==> src/rtl/mmio_port_responder_pkg.sv <==
// Shared register map, window geometry and control/status bit positions
// for the MMIO port/timer responder.
package mmio_port_responder_pkg;

    localparam int WINDOW_BYTES = 64;

    localparam logic [5:0] OFF_PORT_OUT     = 6'h00;
    localparam logic [5:0] OFF_PORT_IN      = 6'h04;
    localparam logic [5:0] OFF_IN_EDGE      = 6'h08;
    localparam logic [5:0] OFF_TIMER_LOAD   = 6'h0C;
    localparam logic [5:0] OFF_TIMER_CTRL   = 6'h10;
    localparam logic [5:0] OFF_TIMER_STATUS = 6'h14;
    localparam logic [5:0] OFF_TIMER_COUNT  = 6'h18;

    localparam int CTRL_EN_BIT    = 0;
    localparam int CTRL_AUTO_BIT  = 1;
    localparam int STATUS_EXP_BIT = 0;

    // Word index (Address[5:2]) to byte offset within the window.
    function automatic logic [5:0] word_off(input logic [3:0] idx);
        return {idx, 2'b00};
    endfunction

endpackage

==> src/rtl/mmio_port_responder_port_in_sync.sv <==
// Two-flop synchroniser for the external input pins plus a third flop
// holding the previous synchronised value for rising-edge detection.
module port_in_sync #(
    parameter int W = 8
) (
    input  logic         clk_i,
    input  logic         reset_i,
    input  logic [W-1:0] pin_i,
    output logic [W-1:0] sync_o,
    output logic [W-1:0] rise_o
);

    logic [W-1:0] s1_q, s2_q, prev_q;

    always_ff @(posedge clk_i) begin
        if (reset_i) begin
            s1_q   <= '0;
            s2_q   <= '0;
            prev_q <= '0;
        end else begin
            s1_q   <= pin_i;
            s2_q   <= s1_q;
            prev_q <= s2_q;
        end
    end

    assign sync_o = s2_q;
    assign rise_o = s2_q & ~prev_q;

endmodule

==> src/rtl/mmio_port_responder.sv <==
// Memory-mapped responder: output port, synchronised input port with sticky
// rising-edge flags, and a down-counting timer with expiry interrupt.
module mmio_port_responder
    import mmio_port_responder_pkg::*;
#(
    parameter logic [31:0] BASE_ADDR      = 32'h1001_0000,
    parameter logic [31:0] RESET_PORT_OUT = 32'h0000_0000
) (
    input  logic        clk,
    input  logic        reset,
    input  logic [31:0] Address,
    input  logic [31:0] WriteData,
    input  logic        MemWrite,
    input  logic        MemRead,
    output logic [31:0] ReadData,
    output logic        Hit,
    input  logic [7:0]  PortIn,
    output logic [31:0] PortOut,
    output logic        TimerIrq
);

    logic [31:0] port_out_q, port_out_d;
    logic [7:0]  in_edge_q, in_edge_d;
    logic [31:0] load_q, load_d;
    logic [31:0] count_q, count_d;
    logic        en_q, en_d;
    logic        auto_q, auto_d;
    logic        exp_q, exp_d;

    logic [7:0]  pin_sync, pin_rise;
    logic [5:0]  off;
    logic        wr_en, expire;
    logic        unused_addr_lo;

    port_in_sync #(.W(8)) u_port_in_sync (
        .clk_i   (clk),
        .reset_i (reset),
        .pin_i   (PortIn),
        .sync_o  (pin_sync),
        .rise_o  (pin_rise)
    );

    assign Hit            = (Address[31:6] == BASE_ADDR[31:6]);
    assign off            = word_off(Address[5:2]);
    assign unused_addr_lo = ^Address[1:0];
    assign wr_en          = MemWrite & Hit;
    assign expire         = en_q && (count_q == 32'd0);

    always_comb begin
        port_out_d = port_out_q;
        in_edge_d  = in_edge_q;
        load_d     = load_q;
        count_d    = count_q;
        en_d       = en_q;
        auto_d     = auto_q;
        exp_d      = exp_q;

        if (wr_en && off == OFF_PORT_OUT)
            port_out_d = WriteData;

        // Hardware set wins over a same-cycle W1C.
        if (wr_en && off == OFF_IN_EDGE)
            in_edge_d = in_edge_q & ~WriteData[7:0];
        in_edge_d = in_edge_d | pin_rise;

        if (wr_en && off == OFF_TIMER_LOAD) begin
            load_d  = WriteData;
            count_d = WriteData;
        end else if (en_q) begin
            if (count_q != 32'd0)
                count_d = count_q - 32'd1;
            else
                count_d = auto_q ? load_q : 32'd0;
        end

        // A software CTRL write beats the one-shot auto-disable.
        if (wr_en && off == OFF_TIMER_CTRL) begin
            en_d   = WriteData[CTRL_EN_BIT];
            auto_d = WriteData[CTRL_AUTO_BIT];
        end else if (expire && !auto_q) begin
            en_d = 1'b0;
        end

        if (wr_en && off == OFF_TIMER_STATUS && WriteData[STATUS_EXP_BIT])
            exp_d = 1'b0;
        if (expire)
            exp_d = 1'b1;
    end

    always_ff @(posedge clk) begin
        if (reset) begin
            port_out_q <= RESET_PORT_OUT;
            in_edge_q  <= '0;
            load_q     <= '0;
            count_q    <= '0;
            en_q       <= 1'b0;
            auto_q     <= 1'b0;
            exp_q      <= 1'b0;
        end else begin
            port_out_q <= port_out_d;
            in_edge_q  <= in_edge_d;
            load_q     <= load_d;
            count_q    <= count_d;
            en_q       <= en_d;
            auto_q     <= auto_d;
            exp_q      <= exp_d;
        end
    end

    always_comb begin
        ReadData = 32'h0;
        if (MemRead && Hit) begin
            case (off)
                OFF_PORT_OUT:     ReadData = port_out_q;
                OFF_PORT_IN:      ReadData = {24'h0, pin_sync};
                OFF_IN_EDGE:      ReadData = {24'h0, in_edge_q};
                OFF_TIMER_LOAD:   ReadData = load_q;
                OFF_TIMER_CTRL:   ReadData = {30'h0, auto_q, en_q};
                OFF_TIMER_STATUS: ReadData = {31'h0, exp_q};
                OFF_TIMER_COUNT:  ReadData = count_q;
                default:          ReadData = 32'h0;
            endcase
        end
    end

    assign PortOut  = port_out_q;
    assign TimerIrq = exp_q;

endmodule

==> config.mk <==
export PLATFORM = ihp-sg13g2
export DESIGN_NAME = mmio_port_responder
export DESIGN_NICKNAME = d
export VERILOG_FILES = /design/src/rtl/mmio_port_responder_pkg.sv /design/src/rtl/mmio_port_responder_port_in_sync.sv /design/src/rtl/mmio_port_responder.sv
export SDC_FILE = /design/constraint.sdc
export NUM_CORES = 1
export LEC_CHECK = 0
export BUFFER_PORTS_ARGS = -buffer_cell sg13g2_buf_2
export CAP_MARGIN = 20
export CORE_ASPECT_RATIO = 1.4
export CORE_MARGIN = 25
export CORE_UTILIZATION = 51
export CTS_CLUSTER_DIAMETER = 150
export DETAILED_ROUTE_END_ITERATION = 16
export PLACE_DENSITY = 0.77
export RECOVER_POWER = 25
export SYNTH_ARGS = -nofsm -noshare
export SYNTH_HDL_FRONTEND = slang
export SYNTH_SLANG_ARGS = --single-unit
==> constraint.sdc <==
create_clock -name clk -period 1.52 [get_ports clk]
set_clock_uncertainty 0.2 [all_clocks]
set_input_delay 0.076 -clock clk [delete_from_list [all_inputs] [get_ports clk]]
set_output_delay 0.076 -clock clk [all_outputs]
set_load 0.05 [all_outputs]
==> flow_metrics.tcl, run 1 <==
set metrics [dict create \
    vdd_ir_drop_max_mv 7.96 \
    min_period_ps 1680 \
    power.switching_w 0.00152 \
    clkSinkCount 131 \
    worst_ep_required_time_ps 1530 \
    syn_inst 899 \
    grt_pass1_wl_um 55900 \
    worst_pin_slew_ps 248 \
    crit_path_end_kind "flop" \
    slew_viol_final 0 \
    max_freq_ghz 0.594 \
    maxSlewHeadroom 0.901 \
    nets 1469 \
    cellPowerDensity_nw_per_um2 472 \
    violations "max-fanout violations, negative setup slack" \
    clk_pin_slew_ps 20 \
    start_util 0.521 \
    core_area_um2 25800 \
    area_delta_synth_final_pct 50.1 \
    setup_viol 34 \
    drt_iter0_drc 648 \
    p_int_w 0.00799 \
    tap_cells 0 \
    rr_worst_depth 6 \
    seq_area_frac_synth 0.478 \
    post_drt_wl_per_cell_um 27.7 \
    grt_usage 0.108 \
    drv_cap 0 \
    min-delay-start "PortIn[7]" \
    drc 0 \
    whs_path_depth 3 \
    die_y_um 242 \
    dr.pass1.iters 5 \
    cts_buffers 49 \
    cts_tree "built" \
    die_w_um 187 \
    die_area_um2 45300 \
    status "complete, but fails checks" \
    yosysWarnings 1 \
    avgSynthCellArea_um2 14.9 \
    row_count 50 \
    io_pins 142 \
    fillCellCount 1060 \
    regToRegSetupSlack_ps -160 \
    p_seq_frac 0.496 \
    antennaDiodeCount 0 \
    r2r_end "count_q[12]" \
    p_clk_frac 0.468 \
    clk_latency_ps 370 \
    min_period_over_period 1.11 \
    vias 8506 \
    critPathKind "reg -> reg" \
    setup_ws_ps -163 \
    viasPerCell 6.10 \
    tns_ps -3080 \
    drive_above_1_share 0.227 \
    finalNonFillerCells 1394 \
    antenna_found_initial 0 \
    critPathArrivalTime_ps 1690 \
    synth_area_um2 13400 \
    rr_startpoint "count_q[10]" \
    overflow 0 \
    htreeDepth 5 \
    hold_viol 0 \
    ys_seq_elements 131 \
    cts.path.max_buffers 3 \
    switching_share 0.160 \
    drv_fanout 1 \
    rsz0062_at_grt "yes" \
    grt_max_degree 17 \
    hold_class "in -> reg" \
    routed_wl_um 38600 \
    gp_congestion 0.569 \
    worst_setup_path_start_kind "flop" \
    power.total_w 0.00952 \
    dp_cells 1267 \
    synth_cell_type_count 33 \
    leakage_nw 527 \
    p_comb_frac 0.036 \
    utilization 0.783 \
    holdPathEnd "u_port_in_sync.s1_q[7]" \
    dp_hpwl_um 27900 \
    critPathMaxFanout 5 \
    grt_pass1_vias 7860 \
    clock_tree.root_cell "buf_8" \
    postRouteAntennaNets 0 \
    io_buffers 139 \
]
per-stage QoR:
| stage | hold WS, ps | instance area, um^2 | worst slack, ps |
|---|---|---|---|
| 3_3_place_gp | 29.7 | 17000 | -71.0 |
| 6_report | 36.3 | 20200 | -163 |
| 4_1_cts | 17.3 | 19400 | -67.5 |
| 5_1_grt | 15.0 | 20200 | -241 |
| 3_5_place_dp | 30.4 | 17000 | -127 |
| 2_1_floorplan | -33.9 | 14700 | -81.5 |
power groups by stage:
stage / combinational (W) / sequential, W / clock [W]
CTS: 0.000317 / 0.00472 / 0.00444
finish: 0.000341 / 0.00472 / 0.00446
global route: 0.000369 / 0.00472 / 0.00464
detailed placement: 0.000248 / 0.00476 / 0
floorplan: 0.000119 / 0.00475 / 0
global placement: 0.000243 / 0.00475 / 0
cell type report:
cell class              instances  area [um^2]  share of cell area
tie cells                     131          951              0.0472
flip-flops and latches        131         6420               0.319
multi-input cells             655         6520               0.323
clock buffers                  49         1500              0.0746
inverters                      24          136             0.00675
repair buffers                401         4610               0.229
clock inverters                 3         16.3            0.000810
cells in the mapped netlist:
cell | number | area share
and3_1 | 5 | 0.0047
nand2_1 | 184 | 0.099
inv_1 | 24 | 0.0097
buf_1 | 69 | 0.037
dfrbpq_1 | 131 | 0.48
or4_1 | 5 | 0.0054
mux2_1 | 7 | 0.0095
and4_1 | 2 | 0.0022
nor4_2 | 7 | 0.011
nor2_2 | 1 | 0.00081
xnor2_1 | 6 | 0.0065
a221oi_1 | 22 | 0.024
nand2b_1 | 6 | 0.0041
o21ai_1 | 43 | 0.029
xor2_1 | 5 | 0.0054
tiehi | 1 | 0.00054
nor2b_1 | 38 | 0.026
nand3_1 | 17 | 0.011
and2_1 | 18 | 0.012
nor2_1 | 31 | 0.017
nand4_1 | 8 | 0.0065
nor3_1 | 18 | 0.012
buf_2 | 11 | 0.0074
a21o_1 | 10 | 0.0095
or3_1 | 5 | 0.0047
a21oi_1 | 138 | 0.093
buf_4 | 8 | 0.0086
a22oi_1 | 53 | 0.043
nor4_1 | 19 | 0.015
nand3b_1 | 2 | 0.0019
nor3_2 | 1 | 0.0012
nand2_2 | 1 | 0.00081
or2_1 | 3 | 0.0020
layout by cell type, fill, tap and decap left out, types with 6 or more instances in the layout:
master / count
dfrbpq_1: 128
nor2b_1: 34
nand2_2: 6
a22oi_1: 53
inv_1: 26
xnor2_1: 6
nand2b_1: 6
buf_1: 164
buf_8: 84
a221oi_1: 22
nand4_1: 8
nor3_1: 13
nor3_2: 6
nand3_1: 17
and2_1: 16
a21oi_1: 103
tiehi: 131
buf_4: 24
nor4_2: 16
nor4_1: 10
nand2_1: 179
a21oi_2: 35
a21o_1: 10
o21ai_1: 43
nor2_1: 30
buf_2: 115
mux2_1: 7
buf_16: 18
dlygate4sd3_1: 45
timing repair:
action                                  4_1_cts  5_1_grt
endpoints found under the setup margin       32       62
resized for setup                            14       94
hold endpoints to repair                    115        0
hold buffers                                 45        0
pin swaps                                    14       31
setup buffers                                10       23
flip-flops by register name (all words and copies together) (netlist names):
register / flops
PortOut: 32
TimerIrq: 1
auto_q: 1
count_q: 32
en_q: 1
in_edge_q: 8
load_q: 32
u_port_in_sync.prev_q: 8
u_port_in_sync.s1_q: 8
u_port_in_sync.sync_o: 8
kinds of logic (layout without fill, tap and decap cells):
family | count (synthesis) | in the layout | share of synthesized area
other cells | 1 | 131 | 0.000540
compound gates | 266 | 266 | 0.198
flops | 131 | 131 | 0.478
simple gates | 371 | 371 | 0.239
mux | 7 | 7 | 0.00946
buf+inv | 112 | 477 | 0.0631
xor+xnor | 11 | 11 | 0.0119
metal layers:
metal	track usage	part of all wire	vias up	wire, um
Metal1	-	-	4114	-
Metal2	0.290	0.53	3925	20500
Metal3	0.152	0.38	462	14800
Metal4	0.00540	0.083	5	3200
Metal5	0	0.0012	-	46
worst max-delay path, cell delays in order (launching register included):
cell and delay [ps]:
dfrbpq_1 220, or4_1 310, buf_1 140, nor4_2 200, buf_2 170, a22oi_1 90, a221oi_1 200
worst max-delay path by stage:
stage | startpoint | end | slack [ps] | depth (start not counted)
6_report | count_q[10] | count_q[12] | -160 | 6
5_1_grt | count_q[8] | count_q[12] | -240 | 6
4_1_cts | count_q[18] | count_q[9] | -70 | 9
3_5_place_dp | count_q[16] | count_q[29] | -130 | 7
3_3_place_gp | count_q[16] | count_q[29] | -70 | 7
2_1_floorplan | Address[9] | ReadData[24] | -80 | 7
Note: power is estimated with default switching activity, not from simulation.
==> run 2, diff against run 1 <==
--- a/config.mk
+++ b/config.mk
@@ -5,14 +5,14 @@
 export SDC_FILE = /design/constraint.sdc
 export NUM_CORES = 1
 export LEC_CHECK = 0
-export BUFFER_PORTS_ARGS = -buffer_cell sg13g2_buf_2
 export CAP_MARGIN = 20
 export CORE_ASPECT_RATIO = 1.4
 export CORE_MARGIN = 25
-export CORE_UTILIZATION = 51
+export CORE_UTILIZATION = 50
 export CTS_CLUSTER_DIAMETER = 150
 export DETAILED_ROUTE_END_ITERATION = 16
-export PLACE_DENSITY = 0.77
+export DONT_BUFFER_PORTS = 1
+export PLACE_DENSITY = 0.7
 export RECOVER_POWER = 25
 export SYNTH_ARGS = -nofsm -noshare
 export SYNTH_HDL_FRONTEND = slang
==> run 2 against run 1 <==
Compared with the run above: the run ends with negative hold slack, max-fanout violations, negative setup slack unresolved; total power is 0.33% lower; via count is 3.3% lower; critical path type unchanged; clock-buffer cell count stayed put; sequential share of layout area is 0.72 points lower; routed wire length is 1.5% higher; clock power hardly changed; fmax is 4.9% higher; worst setup slack better by 78 ps; flip-flop and latch count stayed put; final cell count is 2.9% lower; die area is 1.5% higher.
==> flow_metrics.tcl, run 2 (synthesis gave the netlist of run 1 again) <==
set metrics [dict create \
    worstPathCellList "nor4_2 -> buf_2 -> buf_2 -> nand3_1 -> buf_1 -> nor4_2 -> buf_4 -> a22oi_1 -> a221oi_1" \
    viasPerCell 6.08 \
    grt_max_degree 120 \
    critPathLaunch "count_q[15]" \
    vdd_ir_drop_max_mv 7.37 \
    core_area_um2 26000 \
    leakage_nw 535 \
    setup_ws_ps -84.7 \
    hold_viol 65 \
    final_common_cell "nand2_1" \
    dp_cells 1132 \
    max_freq_ghz 0.623 \
    rr_startpoint "count_q[15]" \
    holdPathEnd "count_q[5]" \
    drc 0 \
    routed_wl_um 39200 \
    cts_tree "built" \
    cts_buffers 49 \
    drv_fanout 3 \
    slew_viol_final 0 \
    min_period_ps 1600 \
    rsz0062_at_grt "yes" \
    clk_latency_ps 370 \
    place_area_um2 16300 \
    worst_setup_path_start_kind "flop" \
    clkSinkCount 131 \
    worst_ep_required_time_ps 1540 \
    dp_hpwl_um 26500 \
    start_util 0.516 \
    maxSlewHeadroom 0.885 \
    critPathKind "reg -> reg" \
    slowest_stage "dfrbpq_1" \
    postRouteAntennaNets 0 \
    crit_buf_inv 4 \
    cts.path.max_buffers 3 \
    status "complete, but fails checks" \
    clock_tree.root_cell "buf_8" \
    fin_area_um2 20600 \
    overflow 0 \
    regToRegSetupSlack_ps -80 \
    rr_worst_depth 9 \
    grt_usage 0.110 \
    critPathMaxFanout 4 \
    critPathMaxStageDelay_ps 180 \
    post_drt_wl_per_cell_um 28.9 \
    vias 8229 \
    htreeDepth 5 \
    crit_path_end_kind "flop" \
    setup_viol 26 \
    hold_class "in -> reg" \
    gp_congestion 0.508 \
    utilization 0.793 \
    tap_cells 0 \
    worst_pin_slew_ps 290 \
    clk_pin_slew_ps 20 \
    cp_top_family "buffers and inverters" \
    drive_above_1_share 0.171 \
    cellPowerDensity_nw_per_um2 460 \
    row_count 50 \
    min-delay-start "reset" \
    io_pins 142 \
    grt_pass1_wl_um 57800 \
    die_area_um2 46000 \
    grt_pass1_vias 7968 \
    drv_cap 0 \
    antennaDiodeCount 0 \
    place_ws_ps -149 \
    die_y_um 244 \
    antenna_found_initial 0 \
    whs_path_depth 4 \
    drt_iter0_drc 703 \
    fin_hold_ws_ps -54.8 \
    die_w_um 189 \
    final_cell_mix "179 x nand2_1, 133 x dlygate4sd3_1, 131 x tiehi, 127 x dfrbpq_1, 111 x buf_1" \
    io_buffers 0 \
    min_period_over_period 1.06 \
    nets 1428 \
    r2r_end "count_q[12]" \
    area_delta_synth_final_pct 53.7 \
    dr.pass1.iters 5 \
    violations "negative hold slack, max-fanout violations, negative setup slack" \
    critPathArrivalTime_ps 1620 \
    finalNonFillerCells 1353 \
]
-- run 2: final cells by class --
type | count | area [um^2]
Clock inverter | 3 | 16.3
Multi-Input combinational cell | 655 | 6490
Sequential cell | 131 | 6420
Inverter | 24 | 136
Timing Repair Buffer | 360 | 5110
Clock buffer | 49 | 1500
Fill cell | 1019 | 5400
Tie cell | 131 | 951
-- run 2: metal layers --
metal	routed length [um]	global-route usage
Metal2	21400	0.310
Metal3	14800	0.145
Metal4	3010	0.00682
Metal5	4	0
-- run 2: power breakdown --
part           internal, W  switching [W]
combinational     0.000146       0.000144
clock              0.00312        0.00135
sequential         0.00471      0.0000107
-- run 2: worst min-delay path, delay by kind of cell --
| kind | cells | cell delay [ps] |
|---|---|---|
| buffers and inverters | 2 | 280 |
| AO/OA/AOI/OAI | 2 | 100 |
-- run 2: worst max-delay path by stage --
| stage | endpoint | slack, ps | cells after the start |
|---|---|---|---|
| final | count_q[12] | -80 | 9 |
| after global routing | count_q[30] | -180 | 9 |
| after CTS | count_q[18] | -70 | 9 |
| after detailed placement | count_q[1] | -150 | 8 |
| after global placement | count_q[24] | -120 | 8 |
| after floorplan | ReadData[24] | -80 | 7 |
-- run 2: timing repair --
action	CTS	global route
hold endpoints to repair	131	41
resized for setup	17	42
setup endpoints to repair	32	87
setup buffers	7	22
pin swaps	14	29
hold buffers	149	5
-- run 2: stage by stage --
stage,TNS (ps),total power [W]
after floorplan,-3060,0.00487
after global placement,-1660,0.00487
after detailed placement,-1880,0.00487
after CTS,-844,0.00942
after global routing,-4740,0.00969
final,-1060,0.00949
==> run 3, diff against run 2 <==
--- a/config.mk
+++ b/config.mk
@@ -7,7 +7,6 @@
 export LEC_CHECK = 0
 export CAP_MARGIN = 20
 export CORE_ASPECT_RATIO = 1.4
-export CORE_MARGIN = 25
 export CORE_UTILIZATION = 50
 export CTS_CLUSTER_DIAMETER = 150
 export DETAILED_ROUTE_END_ITERATION = 16
==> run 3 against run 2 <==
Compared with the run above: the flow finishes with violations (max-fanout violations, negative setup slack); sequential power about the same; fmax down 4.7%; first-iteration DRC count down 2.4%; clock-buffer cell count unchanged.
==> flow_metrics.tcl, run 3 (synthesis gave the netlist of run 1 again) <==
set metrics [dict create \
    vias 8104 \
    cts_buffers 49 \
    drv_cap 0 \
    critPathKind "reg -> reg" \
    drv_fanout 4 \
    slew_viol_final 0 \
    clk_pin_slew_ps 20 \
    die_w_um 174 \
    io_buffers 0 \
    grt_pass1_wl_um 56300 \
    final_common_cell "nand2_1" \
    area_delta_synth_final_pct 49.2 \
    cts_tree "built" \
    start_util 0.514 \
    final_cell_mix "176 x nand2_1, 131 x tiehi, 128 x dfrbpq_1, 115 x buf_1" \
    drt_iter0_drc 686 \
    cp_top_family "simple AND/OR/NAND/NOR gates" \
    setup_viol 37 \
    postRouteAntennaNets 0 \
    multiInputGateArea_um2 6500 \
    drc 0 \
    leakage_nw 562 \
    overflow 0 \
    vdd_ir_drop_max_mv 14.2 \
    clkSinkCount 131 \
    gp_congestion 0.520 \
    die_area_um2 39700 \
    grt_usage 0.123 \
    die_y_um 229 \
    drive_above_1_share 0.182 \
    grt_pass1_vias 7937 \
    dp_hpwl_um 25000 \
    fin_hold_ws_ps 0.0341 \
    io_pins 142 \
    clk_latency_ps 370 \
    fillCellCount 1079 \
    post_drt_wl_per_cell_um 28.0 \
    min_period_ps 1680 \
    antenna_found_initial 0 \
    routed_wl_um 37100 \
    slowest_stage "dfrbpq_1" \
    nets 1400 \
    place_ws_ps -106 \
    critPathMaxFanout 8 \
    worst_setup_path_start_kind "flop" \
    critPathArrivalTime_ps 1710 \
    critPathMaxStageDelay_ps 180 \
    setup_ws_ps -164 \
    cp_common_cell "buf_2" \
    tap_cells 0 \
    max_freq_ghz 0.594 \
    violations "max-fanout violations, negative setup slack" \
    htreeDepth 5 \
    worst_ep_required_time_ps 1550 \
    maxSlewHeadroom 0.817 \
    antennaDiodeCount 0 \
    crit_path_end_kind "flop" \
    crit_buf_inv 4 \
    hold_viol 0 \
    dr.pass1.iters 5 \
    rsz0062_at_grt "yes" \
    core_area_um2 26100 \
    viasPerCell 6.12 \
    worst_pin_slew_ps 459 \
    cts.path.max_buffers 3 \
    cellPowerDensity_nw_per_um2 474 \
    grt_max_degree 120 \
    register_area_um2 6420 \
    min_period_over_period 1.11 \
    status "complete, but fails checks" \
    hold_class "in -> reg" \
    row_count 50 \
    regToRegSetupSlack_ps -160 \
    worstPathCellList "nor4_2 -> buf_2 -> nand4_1 -> buf_1 -> nor2_2 -> buf_2 -> and2_1 -> buf_8 -> mux2_1 -> a21oi_2" \
    clock_tree.root_cell "buf_8" \
]
## run 3: worst paths after layout
path,start,endpoint,depth (start not counted)
worst max register to register,count_q[15],count_q[2],10
worst max-delay path,count_q[15],count_q[2],10
worst min register to register,load_q[12],load_q[12],2
worst min-delay path,Address[3],PortOut[15],6
## run 3: where the power goes
part | total [W] | switching (W) | internal [W]
Combinational | 0.000316 | 0.000157 | 0.000159
Sequential | 0.00472 | 0.0000105 | 0.00471
Clock | 0.00446 | 0.00134 | 0.00312
## run 3: metrics by stage
| step | utilization | instance area [um^2] | instances | setup TNS (ps) | power (W) |
|---|---|---|---|---|---|
| after floorplan | - | 14700 | 1029 | -3060 | 0.00487 |
| after global placement | 0.625 | 16300 | 1144 | -1310 | 0.00487 |
| after detailed placement | 0.625 | 16300 | 1144 | -1790 | 0.00487 |
| after CTS | 0.783 | 20500 | 1354 | -3680 | 0.00942 |
| after global routing | 0.767 | 20000 | 1325 | -6970 | 0.00971 |
| final | 0.767 | 20000 | 1325 | -3190 | 0.00950 |
## run 3: final cells by class
cell class | instances | share of cell area
clock inverter | 3 | 0.000815
inverter | 24 | 0.00679
tie | 131 | 0.0475
multi-input combinational | 655 | 0.324
timing repair buffer | 332 | 0.225
sequential | 131 | 0.321
clock buffer | 49 | 0.0751
## run 3: routing by layer
| layer | vias to the layer above | GRT usage | routed length, um |
|---|---|---|---|
| Metal1 | 3976 | - | - |
| Metal2 | 3672 | 0.351 | 20300 |
| Metal3 | 451 | 0.162 | 13900 |
| Metal4 | 5 | 0.00520 | 2890 |
| Metal5 | - | 0 | 8 |
## run 3: timing repair
action / CTS / global route
setup endpoints to repair: 34 / 111
gates resized for setup: 18 / 40
pin swaps: 19 / 24
setup buffers: 12 / 18
hold buffers: 147 / 10
endpoints found under the hold margin: 131 / 80
## run 3: worst register-to-register path: stages (launching register included)
cell      delay [ps]
dfrbpq_1         180
nor4_2           140
buf_2            120
nand4_1          150
buf_1            110
nor2_2            90
buf_2            110
and2_1           100
buf_8            100
mux2_1           180
a21oi_2           70
